$ cat config.mk
export PLATFORM = ihp-sg13g2
export DESIGN_NAME = chan_fifo
export DESIGN_NICKNAME = d
export VERILOG_FILES = /design/src/rtl/chan_fifo_pkg.sv /design/src/rtl/d_p_ram.sv /design/src/rtl/chan_fifo.sv
export SDC_FILE = /design/constraint.sdc
export NUM_CORES = 1
export LEC_CHECK = 0
export BUFFER_PORTS_ARGS = -buffer_cell sg13g2_buf_2
export CORE_ASPECT_RATIO = 1.2
export CORE_MARGIN = 30
export CORE_UTILIZATION = 35
export CTS_BUF_LIST = sg13g2_buf_16
export CTS_CLUSTER_SIZE = 8
export DETAILED_ROUTE_END_ITERATION = 8
export PLACE_DENSITY = 0.54
export SYNTH_ARGS = -nofsm -noshare
export SYNTH_HDL_FRONTEND = slang
export SYNTH_SLANG_ARGS = --single-unit
export TNS_END_PERCENT = 100
$ cat constraint.sdc
create_clock -name clk -period 3.86 [get_ports clk]
set_input_delay 0.579 -clock clk [delete_from_list [all_inputs] [get_ports clk]]
set_output_delay 0.579 -clock clk [all_outputs]
set_load 0.1 [all_outputs]
$ cat src/rtl/chan_fifo_pkg.sv
// Shared width helpers for the channel FIFO slice.
package chan_fifo_pkg;

    // Pointer width for a FIFO addressed with aw bits: one extra wrap bit
    // distinguishes "all slots unread" from "nothing unread".
    function automatic int unsigned ptr_width(input int unsigned aw);
        return aw + 1;
    endfunction

    // Ceiling log2, for callers that size fields from a depth.
    function automatic int unsigned clog2(input int unsigned value);
        int unsigned result;
        result = 0;
        while ((32'd1 << result) < value) begin
            result = result + 1;
        end
        return result;
    endfunction

endpackage

$ cat src/rtl/d_p_ram.sv
// Simple dual-port RAM: one synchronous write port and one read port whose
// output is registered (one cycle of read latency). Contents are not reset.
module d_p_ram #(
    parameter int ADDR_WIDTH = 3,
    parameter int DATA_WIDTH = 32,
    parameter int DEPTH      = 1 << ADDR_WIDTH
) (
    input  logic                  clk_i,
    input  logic                  write_en_i,
    input  logic [ADDR_WIDTH-1:0] write_addr_i,
    input  logic [DATA_WIDTH-1:0] write_data_i,
    input  logic [ADDR_WIDTH-1:0] read_addr_i,
    output logic [DATA_WIDTH-1:0] output_data_o
);

    logic [DATA_WIDTH-1:0] mem_q [DEPTH];

    // Write the addressed word and register the read word every cycle.
    always_ff @(posedge clk_i) begin
        if (write_en_i) begin
            mem_q[write_addr_i] <= write_data_i;
        end
        output_data_o <= mem_q[read_addr_i];
    end

endmodule

$ cat src/rtl/chan_fifo.sv
// Channel FIFO controller around a registered-output dual-port RAM.
// The head word is held in the RAM output register itself: while the head is
// not consumed the controller keeps re-reading the head slot, so out_data is
// stable; when it is consumed the next unread slot is fetched in the same
// cycle, giving back-to-back pops with no bubbles.
//
// Handshakes: a transfer happens on a rising clk edge where valid and ready
// are both high; valid never depends on ready, and once out_valid is high it
// stays high with out_data unchanged until the transfer takes place.
module chan_fifo
    import chan_fifo_pkg::*;
#(
    parameter int ADDR_WIDTH = 3,
    parameter int DATA_WIDTH = 32,
    parameter int DEPTH      = 1 << ADDR_WIDTH
) (
    input  logic                  clk,
    input  logic                  rst_n,
    input  logic                  in_valid,
    output logic                  in_ready,
    input  logic [DATA_WIDTH-1:0] in_data,
    output logic                  out_valid,
    input  logic                  out_ready,
    output logic [DATA_WIDTH-1:0] out_data,
    output logic [ADDR_WIDTH:0]   count
);

    localparam int unsigned PW = ptr_width(ADDR_WIDTH);

    logic [PW-1:0]         wr_ptr_q, wr_ptr_d;
    logic [PW-1:0]         rd_ptr_q, rd_ptr_d;
    logic [PW-1:0]         count_q, count_d;
    logic                  out_valid_q, out_valid_d;

    logic                  push;
    logic                  pop;
    logic                  unread;
    logic                  issue;
    logic [ADDR_WIDTH-1:0] write_addr;
    logic [ADDR_WIDTH-1:0] read_addr;

    // The head slot stays inside count until popped, so a full count also
    // protects the slot currently shown on out_data from being overwritten.
    assign in_ready  = (count_q != PW'(DEPTH));
    assign out_valid = out_valid_q;
    assign count     = count_q;

    assign push       = in_valid && in_ready;
    assign pop        = out_valid_q && out_ready;
    assign unread     = (wr_ptr_q != rd_ptr_q);
    assign issue      = unread && (!out_valid_q || out_ready);
    assign write_addr = wr_ptr_q[ADDR_WIDTH-1:0];

    // Fetch the next unread slot when the head is free, else re-read the head.
    always_comb begin
        read_addr = rd_ptr_q[ADDR_WIDTH-1:0] - ADDR_WIDTH'(1);
        if (issue) begin
            read_addr = rd_ptr_q[ADDR_WIDTH-1:0];
        end
    end

    // Next-state for pointers, occupancy and head validity.
    always_comb begin
        wr_ptr_d    = wr_ptr_q + PW'(push);
        rd_ptr_d    = rd_ptr_q + PW'(issue);
        count_d     = count_q + PW'(push) - PW'(pop);
        out_valid_d = out_valid_q;
        if (issue) begin
            out_valid_d = 1'b1;
        end else if (pop) begin
            out_valid_d = 1'b0;
        end
    end

    // Control state; reset drops every stored word and any in-flight read.
    always_ff @(posedge clk or negedge rst_n) begin
        if (!rst_n) begin
            wr_ptr_q    <= '0;
            rd_ptr_q    <= '0;
            count_q     <= '0;
            out_valid_q <= 1'b0;
        end else begin
            wr_ptr_q    <= wr_ptr_d;
            rd_ptr_q    <= rd_ptr_d;
            count_q     <= count_d;
            out_valid_q <= out_valid_d;
        end
    end

    d_p_ram #(
        .ADDR_WIDTH (ADDR_WIDTH),
        .DATA_WIDTH (DATA_WIDTH),
        .DEPTH      (DEPTH)
    ) u_ram (
        .clk_i         (clk),
        .write_en_i    (push),
        .write_addr_i  (write_addr),
        .write_data_i  (in_data),
        .read_addr_i   (read_addr),
        .output_data_o (out_data)
    );

endmodule

After elaboration in Yosys (flattened, before gate mapping)

Memories as Yosys holds them, arrays and structs flattened. A register that Yosys moved wholly into a read port is not among the register bits.
Index checks and enable logic that the tools add are counted.

Equal/unequal tests: 2
Reduce and logical (&&, ||, !) cells: 6
Mux-type cells: 5
Add/subtract/negate cells: 5

Operators with widths:

| operator              | count |
|---|---|
| $add A4 B1 Y4         | 3 |
| $mux W1               | 4 |
| $ne A4 B4 Y1          | 1 |
| $ne A4 B4 Y1 const B  | 1 |
| $sub A4 B1 Y4         | 1 |
| $logic_and A1 B1 Y1   | 3 |
| $mux W3               | 1 |
| $sub A3 B1 Y3 const B | 1 |
| $reduce_bool A2 Y1    | 1 |
| $logic_not A1 Y1      | 1 |
| $logic_or A1 B1 Y1    | 1 |

Memories: 1
Output and inout bits: 38
Memory bits (writable): 256
Logic and storage cells: 23
Register bits: 13

Memory list:

| name        | depth | bits a word | rd ports | clocked after memory_dff | write ports | line          | source |
|---|---|---|---|---|---|---|---|
| u_ram.mem_q | 8     | 32          | 1        | 1                        | 1           | d_p_ram.sv:16 | `logic [DATA_WIDTH-1:0] mem_q [DEPTH];` |

Longest topological paths before layout

Gate-level depths: netlist of run 1.

Word-level depth: 4
Gate-level depth with buffers: 10
Depth with buffers taken out: 6

Hierarchy

Synthesis of run 1 repeated with hierarchy kept, for this count alone.

Cells, all modules: 815
Area total of the unflattened synthesis: 24447.2 um^2

By module, submodules not included:

| module    | area an instance (um^2) | cells each | instances |
|---|---|---|---|
| d_p_ram   | 23077.4                 | 732        | 1 |
| chan_fifo | 1369.9                  | 83         | 1 |

Least setup slack after synthesis of run 1

No wires, ideal clock.

Kind: flip-flop to flip-flop
From: register count_q[3], in the netlist count[3]
To: memory u_ram.mem_q[7][10]
Data required time: 3.738 ns
Setup slack: 1.585 ns
Clock period less this slack: 2.275 ns
Path buffers: 3
Stages on the path, launching flop included: 9
Data arrival time: 2.153 ns
Library setup time: 0.122 ns
Cells stage by stage: dfrbpq_1 buf_1 nand3b_1 nand2_2 nor2_1 nand2b_1 buf_2 buf_2 mux2_1

Longest elaborated chain between the ends: 4

Ends and longest elaborated chain:

| item                          | line            | source |
|---|---|---|
| from (decl)                   | chan_fifo.sv:32 | `logic [PW-1:0] count_q, count_d;` |
| from (signal assigned)        | chan_fifo.sv:85 | `count_q <= count_d;` |
| $ne A4 B4 Y1                  | chan_fifo.sv:44 | `assign in_ready = (count_q != PW'(DEPTH));` |
| via in_ready                  | chan_fifo.sv:20 | `output logic in_ready,` |
| $logic_and A1 B1 Y1           | chan_fifo.sv:48 | `assign push = in_valid && in_ready;` |
| $mux W1                       | d_p_ram.sv:20   | `if (write_en_i) begin` |
| $mux W1 (not written as such) | d_p_ram.sv:21   | `mem_q[write_addr_i] <= write_data_i;` |
| to (decl)                     | d_p_ram.sv:16   |  |

The timed path passes the listed nets, and every way through them passes these cells.

Final worst setup path of run 1

From: register rd_ptr_q[2]
To: register u_ram.output_data_o[12], read port of u_ram.mem_q

Longest elaborated chain between the ends: 3
Elaborated cells on any way between the ends: 4

Ends and longest elaborated chain:

| item                                                  | line            | source |
|---|---|---|
| from (decl)                                           | chan_fifo.sv:31 | `logic [PW-1:0] rd_ptr_q, rd_ptr_d;` |
| from (signal assigned)                                | chan_fifo.sv:84 | `rd_ptr_q <= rd_ptr_d;` |
| branches (longest 2 deep; another with $sub A3 B1 Y3) | -               |  |
| $mux W3 (*)                                           | chan_fifo.sv:57 | `if (issue) begin` |
| to (decl)                                             | d_p_ram.sv:13   | `output logic [DATA_WIDTH-1:0] output_data_o` |

Every way passes the cells marked *.
A chain may end at the register's enable or synchronous reset.

==> metrics.md, run 1 <==
| Metric | Value |
|---|---|
| Distinct cells, synth | 32 |
| Clock Pin Slew Worst Setup and Hold Paths | ~20 ps |
| Psw | between 4 and 5 mW |
| Proportion of layout cells with a drive suffix above 1 | about 7.7% |
| CTS Sinks | 301 |
| N_diodes | 0 |
| Metal3 WL | between 20 and 30 mm |
| Period utilization | 59.36% |
| Routed wl Metal4 | 872 um |
| Worst skew pair latency | 280 ps |
| Root buffer cell | buf_16 |
| Clk_skew | around 6.9 ps |
| Placed insts | 1752 |
| Max-Cap Viols | 0 |
| Crit path DAT | approximately 2400 ps |
| Routed len/inst | 31.25 um |
| Drc violations | 0 |
| Die Wd | between 300 and 400 um |
| PwrDens | about 460 nW/um^2 |
| # rows | 83 |
| Critical Path Stages | 11 |
| Post-synthesis simple-gate area fraction | 8.412% |
| Combinational power share | between 30 and 40% |
| GRT Total Usage | about 6.1% |
| Crit start category | flop |
| Mapped cell area | approximately 29000 um^2 |
| Pre-antenna DRT Iters | 6 |
| # IOs | 74 |
| Largest family of logic cells by synthesized area | multiplexers |
| Postcts setup bufs | 0 |
| FF+latch count, synth | approximately 300 |
| Clk pwr share | 18.3% |
| # setup viols final | 0 |
| Initial antenna violation count | 0 |
| Total CTS buffers | 47 |
| Period minus WS final | 2291 ps |
| Filler instances | around 5k |
| Crit path max-delay family | buffers and inverters |
| Peak supply drop | about 5000 uV |
| Largest net degree at the start of global routing | 9 |
| Worst EP required | around 3900 ps |
| Initial drt markers | 437 |
| First-pass GRT wire length | roughly 85 mm |
| Critical Path Slowest Stage Cell | a221oi_1 |
| Vias/cell | between 5 and 6 |
| Switching share of total power | 29.16% |
| Mapped Cells | 1391 |
| Total die area | about 120000 um^2 |
| Max incr delay on CP | about 270 ps |
| Layout net count | roughly 1.8k |
| Max-slew headroom | 76.79% |
| Synth warn | 1 |
| Static leakage | about 3200 nW |
| CP Capture Type | flop |
| Internal Power | 10.85 mW |
| Die H | between 300 and 400 um |
| Max Buffers Root-to-Sink | 3 |
| Core Region | roughly 80000 um^2 |
| Final hold violation count | 0 |
| ANT nets after route | 0 |
| Hold Crit Class | reg -> reg |
| Total gr overflow | 0 |
| Compound-Gate Fraction of Synth Area | roughly 8.5% |
| Area growth syn-to-layout | 15.94% |
| Wirelength, routed | 56.32 mm |
| # Taps | 0 |
| Share of the synthesized area in the top cell type | about half |
| H-tree depth | 3 |
| Placer Congestion | between 0.4 and 0.5 |
| Worst Path Class, Setup | reg -> reg |
| R2R cell count | 11 |
| Synth top cells by count | 414 x mux2_1, 301 x dfrbpq_1, 99 x o21ai_1 |
| Worst-path cell chain | buf_1 -> buf_1 -> buf_1 -> buf_1 -> buf_1 -> buf_1 -> buf_1 -> buf_1 -> mux2_1 -> o21ai_1 -> a221oi_1 |
| Post-Syn Area per Cell | 20.75 um^2 |
| Cell taking the most area after synthesis | dfrbpq_1 |
| Via count | 10.76k |
| Status | completed |
| Final slew viol count | 0 |
| Setup total negative slack | 0 ps |
| Hold buffers post-CTS | 0 |
| Top_reg_cell synth | dfrbpq_1 |
| CTS tree | built |
| Routed length on Metal2 | 30.29 mm |
| Vias in the first global route | between 10k and 15k |
| Most frequent CP cell | buf_1 |
| Sequential-to-total area share from yosys stat | between 50% and 60% |
| Hold depth | 1 |
| IO Port Bufs | 73 |
| Most numerous cell in the Yosys netlist | mux2_1 |
| R2R Setup Slk | between 1500 and 2000 ps |
| Register share of total power | a little under half |
| Top cells by area, synth | dfrbpq_1 51%, mux2_1 26%, a221oi_1 3.2%, o21ai_1 3.1%, buf_1 2.2% |
| Max-fanout violation count | 0 |
| Initial core utilization | a little over a third |
| Post-cts resize count | 0 |
| Worst-Margin Slew | slightly below 600 ps |
| DP HPWL | 41.64 mm |
| XOR/XNOR share of the synthesized area | 0.6538% |
| Crit path buf inv count | 8 |
| Crit Path Max Fanout | 8 |
| Unrepaired setup endpoints after global routing | no |
| Fmax | 0.4364 GHz |
| Cell Count, Final, Fillers Out | roughly 1.8k |
| Post-synthesis mux area share | a little over a quarter |
[final timing paths]
path / start / end
min: rd_ptr_q[3] / rd_ptr_q[3]
max: rd_ptr_q[2] / u_ram.output_data_o[12]
min in group asynchronous: rst_n / count[2]
min reg2reg: rd_ptr_q[3] / rd_ptr_q[3]
max reg2reg: rd_ptr_q[2] / u_ram.output_data_o[12]
max in group asynchronous: rst_n / wr_ptr_q[2]
[kinds of logic after synthesis]
kind of cell,Yosys count
xor+xnor,13
buf+inv,156
simple gates,274
other cells,1
flops,301
compound gates,232
mux,414
[flip-flops by register name, summed over array words and instances, names as in the netlist]
name and flops:
u_ram.mem_q 256, out_valid 1, wr_ptr_q 4, rd_ptr_q 4
count 4, u_ram.output_data_o 32
[layout make-up]
class	instances	area, um^2	area share, %
tie cells	288	2090	6.247
clock buffers	49	2223	6.642
multi-input cells	933	12580	37.60
inverters	4	21.77	0.06507
repair buffers	226	1787	5.341
clock inverters	1	10.89	0.03253
flip-flops and latches	301	14750	44.07
[layout by cell type, fill, tap and decap left out, types with 2 or more instances in the layout]
master / n
nor2_1: 37
or3_1: 3
o21ai_1: 99
tiehi: 288
nor3_1: 32
buf_2: 77
buf_1: 148
nand3b_1: 2
nand2b_1: 6
inv_1: 4
a22oi_1: 2
nand2_2: 2
xnor2_1: 8
nand3_1: 39
dfrbpq_1: 301
nor3_2: 4
xor2_1: 5
mux2_1: 414
a21oi_1: 67
or2_1: 4
and2_1: 34
nor2b_1: 67
nand2_1: 37
buf_16: 49
nor2_2: 3
a221oi_1: 63
[power groups by stage]
stage	Sequential [mW]	Clock (mW)	Combinational (mW)
after floorplan	7.39	0	3.96
after global routing	7.13	2.97	6.04
after detailed placement	7.04	0	5.53
final	6.99	2.81	5.52
after CTS	7.01	2.85	5.57
after global placement	7.01	0	5.50
[through the flow]
step           instance area, um^2  hold slack [ps]  util (%)  power [mW]  setup slack, ps
2_1_floorplan                30940            268.1         -       11.34             1585
3_3_place_gp                 31230            285.2     38.05       12.51             1391
3_5_place_dp                 31230            282.2     38.05       12.58             1377
4_1_cts                      33460            289.1     40.77       15.44             1511
5_1_grt                      33460            315.2     40.77       16.14             1325
6_report                     33460            287.9     40.77       15.33             1569
[routing by layer]
| layer | track usage, % | vias up | part of all wire (%) |
|---|---|---|---|
| Metal1 | - | 5758 | - |
| Metal2 | 14.81 | 4902 | 54 |
| Metal3 | 9.839 | 104 | 45 |
| Metal4 | 0.08319 | 0 | 1.5 |
| Metal5 | 0 | - | 0 |
Note: power is estimated with default switching activity, not from simulation.
==> run 2: changes to the inputs <==
PLACE_DENSITY = 0.56   (was 0.54)
clock period = 2 ns   (was 3.86 ns; I/O delays follow)
==> metrics.md, run 2 (synthesized netlist as in run 1, its figures left out) <==
| Metric | Value |
|---|---|
| First-pass GRT wire length | 84.86 mm (about the same) |
| Largest Register | u_ram.mem_q |
| Unrepaired setup endpoints after global routing | no |
| Via count | 10.98k (+2.0%) |
| Worst EP required | 2140 ps (-1800 ps) |
| Clk_skew | 6.621 ps (-0.2394 ps) |
| Post-cts resize count | 0 (unchanged) |
| Total gr overflow | 0 (unchanged) |
| # Taps | 0 (unchanged) |
| Area growth syn-to-layout | 17.18% |
| Crit path max-delay family | buffers and inverters |
| CTS tree | built |
| Crit path DAT | 1960 ps (-420 ps) |
| Psw | 8.595 mW (+92%) |
| Crit Path Max Fanout | 8 (unchanged) |
| DP HPWL | 42.13 mm (+1.2%) |
| Root buffer cell | buf_16 |
| Largest net degree at the start of global routing | 9 (unchanged) |
| Worst Path Class, Setup | reg -> reg |
| Fmax | 0.5498 GHz (+26%) |
| Static leakage | 3234 nW (about the same) |
| CP Capture Type | flop |
| Total CTS buffers | 47 (unchanged) |
| Max Buffers Root-to-Sink | 3 (unchanged) |
| Worst Slack Setup Final | 181.0 ps (-1388 ps) |
| DR top layer | Metal4 |
| Proportion of layout cells with a drive suffix above 1 | 10.06% (+2.4 points) |
| N_diodes | 0 (unchanged) |
| H-tree depth | 3 (unchanged) |
| Postcts setup bufs | 0 (unchanged) |
| ANT nets after route | 0 (unchanged) |
| # rows | 83 (unchanged) |
| Die Wd | 322.1 um (unchanged) |
| Max-Cap Viols | 0 (unchanged) |
| Final hold violation count | 0 (unchanged) |
| Worst-path cell chain | buf_1 -> buf_1 -> buf_1 -> buf_1 -> buf_1 -> mux2_1 -> and2_1 -> a221oi_1 -> a221oi_1 |
| R2R Setup Slk | 180 ps (-1390 ps) |
| Hold Crit Class | in -> reg |
| Wirelength, routed | 55.76 mm (-0.99%) |
| Initial antenna violation count | 0 (unchanged) |
| Vias/cell | 6.005 (+0.53%) |
| Period minus WS final | 1819 ps (-472.3 ps) |
| Hold buffers post-CTS | 0 (unchanged) |
| # setup viols final | 0 (unchanged) |
| Routed wl Metal4 | 787 um (-9.7%) |
| Internal Power | 21.12 mW (+95%) |
| Final Util | 41.20% (+0.44 points) |
| Max-fanout violation count | 0 (unchanged) |
| Period utilization | 90.95% (+32 points) |
| Crit path buf inv count | 5 (-3) |
| Initial drt markers | 501 (+15%) |
| Clk pwr share | 18.2% (about the same) |
| Max-slew headroom | 81.29% (+4.5 points) |
| Layout net count | 1864 (+1.5%) |
| Initial core utilization | 35.16% (unchanged) |
| Peak supply drop | 9698 uV (+93%) |
| Worst skew pair latency | 270 ps (about the same) |
| Register share of total power | 45.6% (about the same) |
| PwrDens | 878.7 nW/um^2 (+92%) |
| Metal3 WL | 24.83 mm (-1.3%) |
| Pre-antenna DRT Iters | 4 (-2) |
| Status | completed |
| Final slew viol count | 0 (unchanged) |
| Placer Congestion | 0.4750 (-1.9%) |
| Largest registers | u_ram.mem_q: 256 flops, u_ram.output_data_o: 32 flops |
| Core Region | 82070 um^2 (unchanged) |
| CTS Sinks | 301 (unchanged) |
| IO Port Bufs | 73 (unchanged) |
| Crit start category | flop |
| Place WS | 23.13 ps (-1354 ps) |
| Total die area | 120700 um^2 (unchanged) |
| Switching share of total power | 28.92% (-0.24 points) |
| Max incr delay on CP | 250 ps (-20 ps) |
| Vias in the first global route | 11.75k (+3.0%) |
| Clock Pin Slew Worst Setup and Hold Paths | 30 ps (about the same) |
| Max reg flops | 256 (unchanged) |
| Critical Path Slowest Stage Cell | dfrbpq_1 |
| Combinational power share | 36.2% (+0.2 points) |
| Most common cell after layout, fill and taps aside | mux2_1 |
| GRT Total Usage | 6.023% (-0.050 points) |
| Routed length on Metal2 | 30.14 mm (-0.51%) |
| Die H | 374.6 um (unchanged) |
| Most frequent CP cell | buf_1 |
| # IOs | 74 (unchanged) |
| Worst-Margin Slew | 469.1 ps (-112.9 ps) |
| Routed len/inst | 30.49 um (-2.5%) |
| Drc violations | 0 (unchanged) |
| Most frequent cells in the layout | 414 x mux2_1, 297 x dfrbpq_1, 288 x tiehi, 134 x buf_1, 109 x buf_2 |
## run 2: worst paths after layout
| check | cells after the start | to | from |
|---|---|---|---|
| max | 9 | u_ram.output_data_o[17] | rd_ptr_q[2] |
| min | 2 | count[2] | in_valid |
| max reg2reg | 9 | u_ram.output_data_o[17] | rd_ptr_q[2] |
| min reg2reg | 1 | rd_ptr_q[3] | rd_ptr_q[3] |
| max in group asynchronous | 2 | wr_ptr_q[0] | rst_n |
| min in group asynchronous | 1 | count[3] | rst_n |
## run 2: layer usage
layer,vias to the layer above,track usage (%)
Metal1,5814,-
Metal2,5052,14.69
Metal3,117,9.769
Metal4,0,0.06586
Metal5,-,0
## run 2: layout make-up
| cell class | instances | area, um^2 |
|---|---|---|
| sequential | 301 | 14750 |
| tie | 288 | 2090 |
| timing repair buffer | 253 | 2134 |
| inverter | 4 | 21.77 |
| clock inverter | 1 | 10.89 |
| clock buffer | 49 | 2223 |
| fill | 4892 | 48260 |
| multi-input combinational | 933 | 12590 |
## run 2: power groups by stage
stage	Sequential, mW	Combinational (mW)	Clock (mW)
floorplan	14.3	7.67	0
CTS	13.6	10.9	5.48
global placement	13.6	10.7	0
finish	13.5	10.8	5.41
detailed placement	13.6	10.8	0
global route	13.8	11.8	5.71
## run 2: stage by stage
stage | hold WS [ps] | std cells | TNS [ps] | cell area (um^2) | total power [mW]
after global routing | 196.9 | 1829 | 0 | 33820 | 31.30
after global placement | 283.2 | 1779 | 0 | 31580 | 24.25
final | 236.8 | 1829 | 0 | 33820 | 29.72
after CTS | 181.2 | 1829 | 0 | 33810 | 29.91
after detailed placement | 280.5 | 1779 | 0 | 31580 | 24.43
after floorplan | 268.1 | 1678 | -2489 | 31000 | 21.94
